### src/rtl/nco_ctrl_pkg.sv
// Shared definitions for the NCO sweep controller.
//   state_e   : sequencer state encoding
//   DEF_*     : default widths (phase increment, tone count, dwell, divider)
//   nz_to_one : maps a zero count to 1 so programmed counts are never empty
package nco_ctrl_pkg;

  localparam int DEF_APR = 16;
  localparam int DEF_NW  = 12;
  localparam int DEF_DW  = 16;
  localparam int DEF_VW  = 8;

  typedef enum logic [1:0] {
    IDLE  = 2'd0,
    PRIME = 2'd1,
    RUN   = 2'd2,
    DONE  = 2'd3
  } state_e;

  function automatic int unsigned nz_to_one(input int unsigned v);
    return (v == 0) ? 32'd1 : v;
  endfunction

endpackage

### src/rtl/nco_clken_div.sv
// Sample-rate divider producing the NCO clock-enable.
//   clk, reset_n : system clock, async active-low reset
//   i_clr        : restart the period with an enable pulse on the next cycle
//   i_en         : keep counting on the next cycle; low parks the divider at 0
//   i_div        : period minus 1
//   o_clken      : registered pulse, high in cycles where the count is 0
module nco_clken_div
  import nco_ctrl_pkg::*;
#(
  parameter int VW = DEF_VW
) (
  input  logic          clk,
  input  logic          reset_n,
  input  logic          i_clr,
  input  logic          i_en,
  input  logic [VW-1:0] i_div,
  output logic          o_clken
);

  logic [VW-1:0] r_cnt;
  logic          r_clken;

  // r_cnt is the count of the current cycle; r_clken mirrors (r_cnt == 0)
  // while enabled so the pulse comes straight from a flop.
  always_ff @(posedge clk or negedge reset_n) begin
    if (!reset_n) begin
      r_cnt   <= '0;
      r_clken <= 1'b0;
    end else if (i_clr) begin
      r_cnt   <= '0;
      r_clken <= 1'b1;
    end else if (i_en) begin
      if (r_cnt == i_div) begin
        r_cnt   <= '0;
        r_clken <= 1'b1;
      end else begin
        r_cnt   <= r_cnt + 1'b1;
        r_clken <= 1'b0;
      end
    end else begin
      r_cnt   <= '0;
      r_clken <= 1'b0;
    end
  end

  assign o_clken = r_clken;

endmodule

### src/rtl/nco_sweep_ctrl.sv
// Tone-sweep sequencer driving an NCO's phase increment and clock-enable.
// A config handshake loads start/step/tone count/dwell/divider/loop; the
// increment then steps through the tone list, holding each tone for a number
// of valid NCO output samples.
//   clk, reset_n      : system clock, async active-low reset
//   cfg_*             : config offer / accept and fields
//   abort             : synchronous stop request (ignored when idle)
//   nco_clken         : NCO clock-enable
//   nco_phi_inc       : NCO phase increment
//   nco_out_valid     : NCO output valid
//   tone_idx          : current tone index
//   busy/done/aborted : status; done and aborted are one-cycle pulses
//
// state | meaning
// IDLE  | waiting for config, cfg_ready high
// PRIME | NCO running, waiting for the first valid sample
// RUN   | counting valid samples per tone and stepping the increment
// DONE  | single-cycle end-of-sweep, done pulse
module nco_sweep_ctrl
  import nco_ctrl_pkg::*;
#(
  parameter int APR = DEF_APR,
  parameter int NW  = DEF_NW,
  parameter int DW  = DEF_DW,
  parameter int VW  = DEF_VW
) (
  input  logic           clk,
  input  logic           reset_n,
  input  logic           cfg_valid,
  output logic           cfg_ready,
  input  logic [APR-1:0] cfg_start,
  input  logic [APR-1:0] cfg_step,
  input  logic [NW-1:0]  cfg_ntones,
  input  logic [DW-1:0]  cfg_dwell,
  input  logic [VW-1:0]  cfg_div,
  input  logic           cfg_loop,
  input  logic           abort,
  output logic           nco_clken,
  output logic [APR-1:0] nco_phi_inc,
  input  logic           nco_out_valid,
  output logic [NW-1:0]  tone_idx,
  output logic           busy,
  output logic           done,
  output logic           aborted
);

  state_e         r_state;
  logic [APR-1:0] r_phi;
  logic [NW-1:0]  r_tone;
  logic           r_busy;
  logic           r_done;
  logic           r_aborted;
  logic [DW-1:0]  r_dwell_left;
  logic [DW-1:0]  r_dwell_m1;
  logic [NW-1:0]  r_last_idx;
  logic [APR-1:0] r_start;
  logic [APR-1:0] r_step;
  logic [VW-1:0]  r_div;
  logic           r_loop;

  logic           w_clken;
  logic           w_active;
  logic           w_abort;
  logic           w_sample;
  logic           w_tone_end;
  logic           w_last_tone;
  logic           w_to_done;
  logic           w_div_clr;
  logic           w_div_en;
  logic [DW-1:0]  w_dwell_m1_in;
  logic [NW-1:0]  w_last_idx_in;

  // Dwell is a down-counter of remaining samples; zero counts behave as 1.
  assign w_dwell_m1_in = DW'(nz_to_one(32'(cfg_dwell)) - 32'd1);
  assign w_last_idx_in = NW'(nz_to_one(32'(cfg_ntones)) - 32'd1);

  assign w_active    = (r_state == PRIME) || (r_state == RUN);
  assign w_abort     = abort && (r_state != IDLE);
  assign w_sample    = w_active && w_clken && nco_out_valid;
  assign w_tone_end  = w_sample && (r_dwell_left == '0);
  assign w_last_tone = (r_tone == r_last_idx);
  assign w_to_done   = w_tone_end && w_last_tone && !r_loop;

  // The divider looks one cycle ahead: it must know whether the next cycle
  // is still PRIME/RUN so its registered enable lines up with the state.
  assign w_div_clr = (r_state == IDLE) && cfg_valid;
  assign w_div_en  = w_active && !w_abort && !w_to_done;

  nco_clken_div #(
    .VW(VW)
  ) u_div (
    .clk    (clk),
    .reset_n(reset_n),
    .i_clr  (w_div_clr),
    .i_en   (w_div_en),
    .i_div  (r_div),
    .o_clken(w_clken)
  );

  always_ff @(posedge clk or negedge reset_n) begin
    if (!reset_n) begin
      r_state      <= IDLE;
      r_phi        <= '0;
      r_tone       <= '0;
      r_busy       <= 1'b0;
      r_done       <= 1'b0;
      r_aborted    <= 1'b0;
      r_dwell_left <= '0;
      r_dwell_m1   <= '0;
      r_last_idx   <= '0;
      r_start      <= '0;
      r_step       <= '0;
      r_div        <= '0;
      r_loop       <= 1'b0;
    end else begin
      r_done    <= 1'b0;
      r_aborted <= 1'b0;
      if (w_abort) begin
        // Beats any tone advance or DONE entry in the same cycle.
        r_state      <= IDLE;
        r_aborted    <= 1'b1;
        r_busy       <= 1'b0;
        r_phi        <= '0;
        r_tone       <= '0;
        r_dwell_left <= '0;
      end else begin
        case (r_state)
          IDLE: begin
            if (cfg_valid) begin
              r_start      <= cfg_start;
              r_step       <= cfg_step;
              r_div        <= cfg_div;
              r_loop       <= cfg_loop;
              r_last_idx   <= w_last_idx_in;
              r_dwell_m1   <= w_dwell_m1_in;
              r_dwell_left <= w_dwell_m1_in;
              r_phi        <= cfg_start;
              r_tone       <= '0;
              r_busy       <= 1'b1;
              r_state      <= PRIME;
            end
          end
          PRIME, RUN: begin
            if (w_tone_end) begin
              r_dwell_left <= r_dwell_m1;
              if (!w_last_tone) begin
                r_phi   <= r_phi + r_step;
                r_tone  <= r_tone + 1'b1;
                r_state <= RUN;
              end else if (r_loop) begin
                r_phi   <= r_start;
                r_tone  <= '0;
                r_state <= RUN;
              end else begin
                r_state <= DONE;
                r_done  <= 1'b1;
              end
            end else if (w_sample) begin
              r_dwell_left <= r_dwell_left - 1'b1;
              r_state      <= RUN;
            end
          end
          DONE: begin
            r_state <= IDLE;
            r_busy  <= 1'b0;
          end
          default: r_state <= IDLE;
        endcase
      end
    end
  end

  assign cfg_ready   = (r_state == IDLE);
  assign nco_clken   = w_clken;
  assign nco_phi_inc = r_phi;
  assign tone_idx    = r_tone;
  assign busy        = r_busy;
  assign done        = r_done;
  assign aborted     = r_aborted;

endmodule

### config.mk
export PLATFORM = asap7
export DESIGN_NAME = nco_sweep_ctrl
export DESIGN_NICKNAME = d
export VERILOG_FILES = /design/src/rtl/nco_ctrl_pkg.sv /design/src/rtl/nco_clken_div.sv /design/src/rtl/nco_sweep_ctrl.sv
export SDC_FILE = /design/constraint.sdc
export NUM_CORES = 1
export LEC_CHECK = 0
export ABC_AREA = 0
export ABC_CLOCK_PERIOD_IN_PS = 530
export BUFFER_PORTS_ARGS = -buffer_cell BUFx3_ASAP7_75t_R
export CORE_MARGIN = 2.5
export CORE_UTILIZATION = 55
export CORNER = BC
export CTS_CLUSTER_SIZE = 40
export DETAILED_ROUTE_END_ITERATION = 16
export PLACE_DENSITY_LB_ADDON = 0.12
export SETUP_SLACK_MARGIN = 15.0
export SYNTH_ARGS = -nofsm -noshare
export SYNTH_HDL_FRONTEND = slang
export SYNTH_SLANG_ARGS = --single-unit
### constraint.sdc
# times in ps, capacitances in fF
create_clock -name clk -period 530 [get_ports clk]
set_input_delay 53 -clock clk [delete_from_list [all_inputs] [get_ports clk]]
set_output_delay 53 -clock clk [all_outputs]
set_load 5 [all_outputs]
== Word-level counts from Yosys, hierarchy flattened ==
Cells that the tools add are included.

* Register bits after elaboration: 127
* Bits in latches: 0
* RAM bits: 0
* Bits in read-only memories: 0
* Input port bits: 74
* Output and inout bits: 33
* Logic and storage cells: 98
* Memories kept: 0

* $add $sub $neg: 6
* Multipliers: 0
* Div/mod/pow operators: 0
* Magnitude comparators: 0
* Equality and inequality tests: 9
* Shift-type cells: 0
* Multiplexer cells: 41
* Bitwise gates (word level): 1
* Reductions and logical operators: 26

{| class="wikitable"
|+ Operators by type and width
! cell !! number
|-
| $mux 16 || 10
|-
| $mux 12 || 6
|-
| $pmux 16 s2 || 2
|-
| $logic_not 16->1 || 2
|-
| $sub 16x1->16 const B || 2
|-
| $mux 8 || 3
|-
| $pmux 12 s2 || 1
|-
| $add 16x16->16 || 1
|-
| $mux 1 || 13
|-
| $add 12x1->12 const B || 1
|-
| $eq 12x12->1 || 1
|-
| $logic_not 12->1 || 1
|-
| $sub 12x1->12 const B || 1
|-
| $logic_and 1x1->1 || 9
|-
| $add 8x1->8 const B || 1
|-
| $eq 8x8->1 || 1
|-
| $mux 2 || 4
|-
| $ne 4x4->1 const B || 2
|-
| $pmux 2 s3 || 1
|-
| $reduce_and 3->1 || 2
|-
| $reduce_bool 3->1 || 2
|-
| $eq 2x2->1 const B || 2
|-
| $reduce_and 2->1 || 2
|-
| $reduce_and 4->1 || 1
|-
| 10 further kinds || 12
|}

== Longest topological paths before layout ==
Gate-level depths: netlist of the first run.

* Depth in word-level cells: 11
* Depth in mapped cells: 10
* Mapped depth without buffers: 9

== By module ==
A second synthesis of the first run with hierarchy kept.

* Cells, all modules: 875
* Area total of the unflattened synthesis: 124.586 µm²

{| class="wikitable"
|+ By module, submodules not included
! module !! times used !! cells an instance !! area each (µm²) !! sequential area each (µm²)
|-
| nco_sweep_ctrl || 1 || 812 || 114.438 || 44.731
|-
| nco_clken_div || 1 || 63 || 10.148 || 3.412
|}

== Worst setup path after synthesis of the first run ==
Ideal clock, no wire load.

* Path kind: register to register
* From: register r_phi[1], in the netlist nco_phi_inc[1]
* To: register r_phi[14], in the netlist nco_phi_inc[14]
* Library setup time: 15.0 ps
* Data arrival time: 262.8 ps
* Required time: 515.0 ps
* Setup slack: 252.2 ps
* Stages on the path, launching flop included: 10
* Buffers on the path: 0
* Clock period less this slack: 277.8 ps
* Path through: DFFASRHQNx1 INVx1 FAx1 MAJx2 OA221x2 OR4x1 AO21x1 AND5x1 OR3x1 OAI21x1

* Word-level cells in the longest chain between the ends: 5

{| class="wikitable"
|+ Ends and longest elaborated chain
! item !! line !! source
|-
| start, declared || nco_sweep_ctrl.sv:48 || <nowiki>logic [APR-1:0] r_phi;</nowiki>
|-
| start signal, assigned || nco_sweep_ctrl.sv:137 || <nowiki>r_phi <= cfg_start;</nowiki>
|-
| start signal, assigned || nco_sweep_ctrl.sv:147 || <nowiki>r_phi <= r_phi + r_step;</nowiki>
|-
| start signal, assigned || nco_sweep_ctrl.sv:151 || <nowiki>r_phi <= r_start;</nowiki>
|-
| $add 16x16->16 || nco_sweep_ctrl.sv:147 ||
|-
| $mux 16 || nco_sweep_ctrl.sv:146 || <nowiki>if (!w_last_tone) begin</nowiki>
|-
| $mux 16 || nco_sweep_ctrl.sv:144 || <nowiki>if (w_tone_end) begin</nowiki>
|-
| $pmux 16 s2 || nco_sweep_ctrl.sv:127 || <nowiki>case (r_state)</nowiki>
|-
| $mux 16 || nco_sweep_ctrl.sv:118 || <nowiki>if (w_abort) begin</nowiki>
|}

No other way between the ends. The select of a mux whose other input is x is not followed.
A chain may end at the register's enable or synchronous reset.

== Worst setup path in the final report of the first run ==
* From: register r_state[0]
* To: register r_tone[1], in the netlist tone_idx[1]

* Word-level cells in the longest chain between the ends: 7
* Elaborated cells between the ends (all ways): 17
* Classes of those cells: 5 x eq/ne; 2 x mux; 10 x reduce/logical

{| class="wikitable"
|+ Ends and longest elaborated chain
! item !! line !! source
|-
| start, declared || nco_sweep_ctrl.sv:47 || <nowiki>state_e r_state;</nowiki>
|-
| start signal, assigned || nco_sweep_ctrl.sv:102 || <nowiki>r_state <= IDLE;</nowiki>
|-
| start signal, assigned || nco_sweep_ctrl.sv:120 || <nowiki>r_state <= IDLE;</nowiki>
|-
| start signal, assigned || nco_sweep_ctrl.sv:140 || <nowiki>r_state <= PRIME;</nowiki>
|-
| $eq 2x1->1 or $eq 2x2->1 (tied branches) || nco_sweep_ctrl.sv:77, nco_sweep_ctrl.sv:127 ||
|-
| $logic_or 1x1->1 || nco_sweep_ctrl.sv:77 || <nowiki>assign w_active = (r_state == PRIME) || (r_state == RUN);</nowiki>
|-
| $logic_and 1x1->1 (2 in series) || nco_sweep_ctrl.sv:79 || <nowiki>assign w_sample = w_active && w_clken && nco_out_valid;</nowiki>
|-
| $logic_and 1x1->1 || nco_sweep_ctrl.sv:80 || <nowiki>assign w_tone_end = w_sample && (r_dwell_left == '0);</nowiki>
|-
| $ne 3x3->1 (no line) || -- ||
|-
| $reduce_and 4->1 (no line) || -- ||
|-
| end signal, assigned || nco_sweep_ctrl.sv:148 || <nowiki>r_tone <= r_tone + 1'b1;</nowiki>
|-
| end, declared || nco_sweep_ctrl.sv:49 || <nowiki>logic [NW-1:0] r_tone;</nowiki>
|}

Parallel ways exist; a longest one is shown, timed or not.

==> impl_metrics.toml, run 1 <==
[outcome]
status = "completed"

[sta]
fin_tns_setup_ps = 0
slew_violations = 0
rsz0062_at_grt = "false"
tightest_slew_ps = 238
finalCritPeriodShare = 0.704
setup_slack_ps = 157
setup_violations = 0
hold_violations = 0
period_needed_ps = 373
finClkSkew_ps = 4.26
timing.fmax_ghz = 2.68
slew_headroom = 0.255

[final_layout]
final_util = 0.672
n_fill_cell = 1102
multiInputGateArea_um2 = 65.3
final_nets = 1151
area_growth_pct = 17.7
most-common-layout-cells = "DFFASRHQNx1, TIEHIx1, BUFx3, AO21x1, INVx1"
num_antenna_cells = 0
seq_area_um2 = 48.1
fin_area_um2 = 141
drive_gt1_frac = 0.338

[route]
drc_errors = 0
m4_length_um = 303
ant_nets = 0
drt_pass1_iterations = 4
vias = 8673
dr.max_layer_used = "M5"
drt-total-wl_um = 2590
wl_per_cell_um = 2.17
drtIter0Drc = 273
via_per_inst = 7.26
wl_m2_um = 998
m3_length_um = 1190

[flow_run]
cap_violations = 0

[die]
coreArea_um2 = 210
die_w_um = 19.8
die_y_um = 19.8
die_area_um2 = 391
io_pins = 107
row_count = 53
initial_core_util = 0.571

[logic_synthesis]
yosys_register_bits = 127
yosysSeqAreaShare = 0.401
syn_avg_cell_area_um2 = 0.142
syn_inst = 847
synth_cell_type_count = 42
yosysWarnings = 1
ys.flop_type = "DFFASRHQNx1"
synth_area_um2 = 120
synth_async_sr_flop_share = 1.00

[global_routing]
track_usage = 0.0800
grt_overflow = 0
grt_pass1_vias = 7798
grt_max_degree = 79
grt_pass1_wl_um = 4090

[clock_network]
clock_latency_ps = 63
cts_sinks = 127
clk_pin_slew_ps = 12
postCtsHoldBufs = 0
cts_tree = "built"
clock_path_buffers = 2
cts-buffers-inserted = 17
cts-root-buf = "BUFx4"
post-cts-setup-buffer-count = 0
htreeDepth = 4
cts_resized = 0

[setup_path]
path_max_fanout = 32
cp.arrival_ps = 421
start_kind = "flip-flop"
cp.required_ps = 578
end_kind = "flip-flop"
path_class = "reg2reg"

[place]
dp_hpwl_um = 1910
place_area_um2 = 135
gp_congestion = 0.553
place_ws_ps = 169
io_buffers = 106

[pwr]
leakage_nw = 74.6
peakVddDrop_uv = 4900
power_density_nw_per_um2 = 12900

[min_path]
worstHoldPathType = "in2reg"
==> where the power goes <==
part,leakage (nW),internal (mW),switching [mW]
clock,4.85,0.244,0.164
combinational,55.3,0.466,0.383
sequential,14.5,0.438,0.125
==> sequential cells by signal (all words and copies together) (netlist names), 2 cells and up <==
name          count
r_step           16
r_dwell_m1       16
r_dwell_left     16
tone_idx         12
r_div             8
r_state           2
r_start          16
r_last_idx       12
nco_phi_inc      16
u_div.r_cnt       8
==> stage by stage <==
step                hold slack (ps)  total power [mW]  cells
floorplan                      36.1              1.29    973
global placement               38.4              1.41   1147
detailed placement             38.6              1.41   1147
CTS                           0.382              1.82   1179
global route                0.00647              1.88   1195
finish                         2.53              1.82   1195
==> cell usage after synthesis, types with 3 or more instances <==
library cell / count / area (um2)
OR3x1: 38 / 3.32
OA211x2: 21 / 2.45
DFFASRHQNx1: 127 / 48.1
OR4x1: 16 / 1.63
AND3x1: 25 / 2.19
XOR2x2: 42 / 6.74
OAI22x1: 3 / 0.437
XNOR2x2: 28 / 4.49
MAJx2: 11 / 1.44
NAND2x1: 60 / 5.25
OA22x2: 4 / 0.583
BUFx6f: 4 / 0.583
BUFx2: 34 / 2.48
AO22x1: 6 / 0.787
OR2x2: 28 / 2.45
AOI21x1: 27 / 3.15
INVx1: 70 / 3.06
AND2x2: 29 / 2.54
NOR2x1: 58 / 5.07
AO32x1: 17 / 1.98
AND4x1: 14 / 1.43
AO21x1: 94 / 8.22
OA21x2: 35 / 3.57
OAI21x1: 25 / 2.92
AO221x1: 4 / 0.583
OR5x1: 3 / 0.350
BUFx3: 4 / 0.350
==> layer usage <==
metal | vias to the layer above | track usage
M7 | - | 0
M6 | 0 | 0
M5 | 0 | 0.0226
M4 | 77 | 0.0268
M3 | 548 | 0.151
M2 | 4790 | 0.191
M1 | 3258 | -
==> critical path: stages (launching register included) <==
cell         delay, ps
DFFASRHQNx1         68
XOR2x1              22
BUFx3               38
AND4x2              42
NAND2x1             11
AO221x1             43
NAND2x1             72
AND4x1              33
AO21x1              12
==> layout make-up <==
class,instances,share of cell area
Multi-Input combinational cell,607,0.462
Sequential cell,127,0.341
Timing Repair Buffer,126,0.0764
Tie cell,127,0.0393
Clock buffer,22,0.0313
Tap cell,106,0.0219
Inverter,70,0.0217
Clock inverter,10,0.00619
==> cells by family after synthesis <==
family,count (synthesis),synth area share
AO/OA/AOI/OAI,245,0.221
XOR/XNOR,71,0.0951
adder cells (fa/ha/maj),12,0.0137
buffers and inverters,112,0.0540
flip-flops,127,0.401
other,1,0.000365
AND/OR/NAND/NOR,279,0.215
==> path summary, 6_finish.rpt <==
check	from	to	slack, ps	cells after the start
worst max register to register	r_state[0]$_DFFE_PN0P_	tone_idx[1]$_DFFE_PN0P_	157	8
max in group asynchronous	reset_n	r_step[1]$_DFFE_PN0P_	391	2
worst max-delay path	r_state[0]$_DFFE_PN0P_	tone_idx[1]$_DFFE_PN0P_	157	8
worst min-delay path	cfg_step[14]	r_step[14]$_DFFE_PN0P_	3	2
worst min register to register	r_start[14]$_DFFE_PN0P_	r_start[14]$_DFFE_PN0P_	39	1
min in group asynchronous	reset_n	r_dwell_m1[5]$_DFFE_PN0P_	6	1
No activity file was read; power rests on OpenSTA's default activity.
==> run 2, diff against run 1 <==
Settings changed: ABC_CLOCK_PERIOD_IN_PS 530 to 380.
Clock period 530 ps to 380 ps, I/O delays scaled along.
==> run 2 against run 1 <==
Effect of this change: sequential power increased by 39%; sequential share of layout area down 1.2 points; total power grew 40%; die area did not move; core utilization increased by 2.5 points; fmax up 19%; register-to-register slack worse by 91 ps; combinational power increased by 42%; sequential cell count did not move; clock power grew 38%; routed wire length rose by 3.1%; via count is 3.8% higher; highest routed layer unchanged.
==> impl_metrics.toml, run 2 (synthesis results as in run 1) <==
[outcome]
status = "completed"

[final_layout]
layoutNonFillerInstCount = 1266
area_growth_pct = 22.2
num_antenna_cells = 0
final_nets = 1222
most-common-layout-cells = "DFFASRHQNx1, TIEHIx1, BUFx3, AO21x1, BUFx2"
drive_gt1_frac = 0.378

[clock_network]
cts-root-buf = "BUFx4"
cts_tree = "built"
post-cts-setup-buffer-count = 0
cts_resized = 0
cts-buffers-inserted = 17
postCtsHoldBufs = 78
clock_path_buffers = 2
clock_latency_ps = 63
htreeDepth = 4
clk_pin_slew_ps = 11
cts_sinks = 127

[setup_path]
cp.required_ps = 427
path_max_fanout = 18
end_kind = "flip-flop"
path_class = "reg2reg"
startpoint = "r_state[0]$_DFFE_PN0P_"
cp.arrival_ps = 361
rr_startpoint = "r_state[0]$_DFFE_PN0P_"
start_kind = "flip-flop"

[sta]
hold_ws_ps = 1.76
period_needed_ps = 314
slew_headroom = 0.361
rsz0062_at_grt = "false"
finClkSkew_ps = 4.33
fin_tns_setup_ps = 0
tightest_slew_ps = 205
finalCritPeriodShare = 0.826
hold_violations = 0
setup_violations = 0
slew_violations = 0
timing.fmax_ghz = 3.19

[route]
wl_per_cell_um = 2.11
ant_nets = 0
vias = 9004
drtIter0Drc = 217
drt_pass1_iterations = 4
drt-total-wl_um = 2670
via_per_inst = 7.11
drc_errors = 0

[place]
dp_hpwl_um = 1930
dp_cells = 1152
io_buffers = 106
gp_congestion = 0.541

[pwr]
pwr-share-seq = 0.307
combPwrFrac = 0.473
clockPowerShare = 0.220
power_density_nw_per_um2 = 17400
peakVddDrop_uv = 5830
p_int_mw = 1.61
switching_share = 0.370
power_switching_mw = 0.944
leakage_nw = 77.9

[die]
row_count = 53
die_y_um = 19.8
initial_core_util = 0.571
io_pins = 107
die_area_um2 = 391
die_w_um = 19.8
coreArea_um2 = 210

[flow_run]
cap_violations = 0

[global_routing]
grt_pass1_vias = 7988
track_usage = 0.0817
grt_overflow = 0
grt_max_degree = 103
grt_pass1_wl_um = 4150

[min_path]
worstHoldPathType = "in2async"
-- run 2: path summary, 6_finish.rpt --
kind | end | slack, ps | cells past startpoint
setup / recovery | tone_idx[1]$_DFFE_PN0P_ | 66 | 7
hold / removal | r_dwell_left[14]$_DFFE_PN0P_ | 2 | 2
setup reg to reg | tone_idx[1]$_DFFE_PN0P_ | 66 | 7
hold reg to reg | r_start[14]$_DFFE_PN0P_ | 39 | 1
max in group asynchronous | nco_phi_inc[0]$_DFFE_PN0P_ | 288 | 3
min in group clk | r_start[9]$_DFFE_PN0P_ | 3 | 3
-- run 2: final cells by class --
cell class              count  area [um2]
multi-input cells         607        65.3
fillers                  1114        63.6
flip-flops and latches    127        48.1
repair buffers            197        16.2
tie cells                 127        5.55
clock buffers              22        4.36
well taps                 106        3.09
inverters                  70        3.06
clock inverters            10       0.889
-- run 2: power by group through the flow --
| stage | Combinational, mW | Clock (mW) | Sequential [mW] |
|---|---|---|---|
| 3_5_place_dp | 1.18 | 0 | 0.789 |
| 4_1_cts | 1.20 | 0.565 | 0.781 |
| 6_report | 1.21 | 0.562 | 0.783 |
| 2_1_floorplan | 1.04 | 0 | 0.757 |
| 3_3_place_gp | 1.18 | 0 | 0.788 |
| 5_1_grt | 1.25 | 0.584 | 0.792 |
-- run 2: metrics by stage --
stage	cell area, um2	setup slack [ps]	util	power [mW]
global route	147	58.4	0.697	2.63
finish	147	66.1	0.697	2.55
detailed placement	135	74.1	0.644	1.97
global placement	135	77.7	0.644	1.96
CTS	146	70.3	0.696	2.55
floorplan	125	102	-	1.80
-- run 2: critical path, stage by stage (launching register included) --
cell,delay (ps)
DFFASRHQNx1,68
XOR2x1,25
AND4x2,36
NAND2x1,12
AO221x1,43
NAND2x1,66
AND4x1,32
AO21x1,12
-- run 2: metal layers --
layer | track usage | vias up | wire (um)
M7 | 0 | - | 0
M6 | 0 | 0 | 0
M5 | 0.0215 | 0 | 86
M4 | 0.0300 | 69 | 339
M3 | 0.155 | 597 | 1250
M2 | 0.193 | 4939 | 991
M1 | - | 3399 | -
==> run 3, diff against run 2 <==
Settings changed: ABC_CLOCK_PERIOD_IN_PS 380 to 270, CORE_UTILIZATION 55 to 54.
Clock period 380 ps to 270 ps, I/O delays scaled along.
==> run 3 against run 2 <==
Effect of this change: die area up 1.4%; worst setup slack worse by 51 ps; non-clock buffer count up 128; critical endpoint is now u_div.r_cnt[3]$_DFF_PN0_; largest cell class unchanged; largest power group unchanged.
==> impl_metrics.toml, run 3 (synthesis results as in run 1) <==
[outcome]
status = "completed"

[clock_network]
clk_pin_slew_ps = 12
cts_tree = "built"
clock_latency_ps = 64
cts_sinks = 127
clock_path_buffers = 2
cts-root-buf = "BUFx4"
cts-buffers-inserted = 17
htreeDepth = 4

[route]
wl_per_cell_um = 2.04
ant_nets = 0
drt_pass1_iterations = 4
via_per_inst = 6.94
vias = 9686
drc_errors = 0
drtIter0Drc = 172
drt-total-wl_um = 2840

[global_routing]
grt_pass1_vias = 8585
grt_pass1_wl_um = 4390
track_usage = 0.0859
grt_max_degree = 39
grt_overflow = 0

[pwr]
combPwrFrac = 0.509
power_switching_mw = 1.37
p_int_mw = 2.35
leakage_nw = 87.3
switching_share = 0.367
clockPowerShare = 0.207
peakVddDrop_uv = 10400
pwr-share-seq = 0.285
power_density_nw_per_um2 = 23700

[die]
die_y_um = 19.9
io_pins = 107
row_count = 54
initial_core_util = 0.554
coreArea_um2 = 217
die_w_um = 19.9
die_area_um2 = 396

[setup_path]
cp.arrival_ps = 303
path_class = "reg2reg"
cp.required_ps = 318
end_kind = "flip-flop"
path_max_fanout = 25
start_kind = "flip-flop"

[sta]
finalCritPeriodShare = 0.944
finClkSkew_ps = 4.79
hold_ws_ps = 1.91
timing.fmax_ghz = 3.92
rsz0062_at_grt = "false"
setup_violations = 0
period_needed_ps = 255
hold_violations = 0
slew_violations = 0
tightest_slew_ps = 129
fin_tns_setup_ps = 0
slew_headroom = 0.597

[place]
io_buffers = 106
dp_hpwl_um = 2010
gp_congestion = 0.545

[final_layout]
num_antenna_cells = 0
final_nets = 1350
area_growth_pct = 31.0
final_util = 0.726
layout_commonest_cell = "BUFx3"
drive_gt1_frac = 0.449
most-common-layout-cells = "BUFx3, BUFx2, DFFASRHQNx1, TIEHIx1, AO21x1"

[flow_run]
cap_violations = 0

[min_path]
worstHoldPathType = "in2reg"
## run 3: cell types whose count changed in the layout (fill, tap and decap cells not counted), moves of 2 or more
cell and change:
OR4x1 -2, OR3x1 -2, BUFx8 -2, OR4x2 +2, BUFx6f +4, BUFx2 +75, OR3x2 +2, BUFx3 +51
INVx1 -2, INVx2 +2
## run 3: path summary, 6_finish.rpt
kind / startpoint / to / slack, ps / cells after the start
max: tone_idx[1]$_DFFE_PN0P_ / u_div.r_cnt[3]$_DFF_PN0_ / 15 / 7
min: cfg_start[10] / r_start[10]$_DFFE_PN0P_ / 2 / 4
max reg2reg: tone_idx[1]$_DFFE_PN0P_ / u_div.r_cnt[3]$_DFF_PN0_ / 15 / 7
min reg2reg: r_dwell_m1[7]$_DFFE_PN0P_ / r_dwell_m1[7]$_DFFE_PN0P_ / 39 / 1
max in group asynchronous: reset_n / r_start[11]$_DFFE_PN0P_ / 182 / 6
min in group asynchronous: reset_n / r_start[13]$_DFFE_PN0P_ / 7 / 5
## run 3: routing by layer
| metal | vias up | global-route usage | routed length, um |
|---|---|---|---|
| M1 | 3655 | - | - |
| M2 | 5345 | 0.198 | 1050 |
| M3 | 607 | 0.171 | 1370 |
| M4 | 79 | 0.0291 | 329 |
| M5 | 0 | 0.0193 | 87 |
| M6 | 0 | 0 | 0 |
| M7 | - | 0 | 0 |
## run 3: final cells by class
cell class,instances,area [um2]
clock buffer,22,4.16
clock inverter,10,0.904
fill,1144,59.4
inverter,70,3.09
multi-input combinational,607,65.6
sequential,127,48.1
tap,108,3.15
tie,127,5.55
timing repair buffer,325,26.5
## run 3: timing repair
item                                    CTS  global route
setup buffers                             5            10
endpoints found under the setup margin   20            27
pin swaps                                 8             7
endpoints found under the hold margin   127             7
resized for setup                         3             6
hold buffers                            149             6
## run 3: worst max-delay path, cell delays in order (launching register included)
cell	delay (ps)
DFFASRHQNx1	52
XOR2x2	30
OR4x1	20
NOR3x2	18
BUFx6f	20
NAND3x1	25
AND4x2	37
AND3x1	22
## run 3: metrics by stage
stage,cells,cell area (um2),worst slack (ps),power (mW)
after floorplan,973,125,5.48,2.53
after global placement,1194,139,8.86,2.85
after detailed placement,1194,139,3.73,2.85
after CTS,1380,156,15.9,3.71
after global routing,1396,157,13.9,3.84
final,1396,157,15.2,3.72
## run 3: power by group through the flow
stage	logic [mW]	registers, mW	clock network, mW
6_report	1.89	1.06	0.769
5_1_grt	1.97	1.07	0.797
4_1_cts	1.88	1.06	0.773
3_5_place_dp	1.78	1.07	0
3_3_place_gp	1.78	1.07	0
2_1_floorplan	1.47	1.07	0
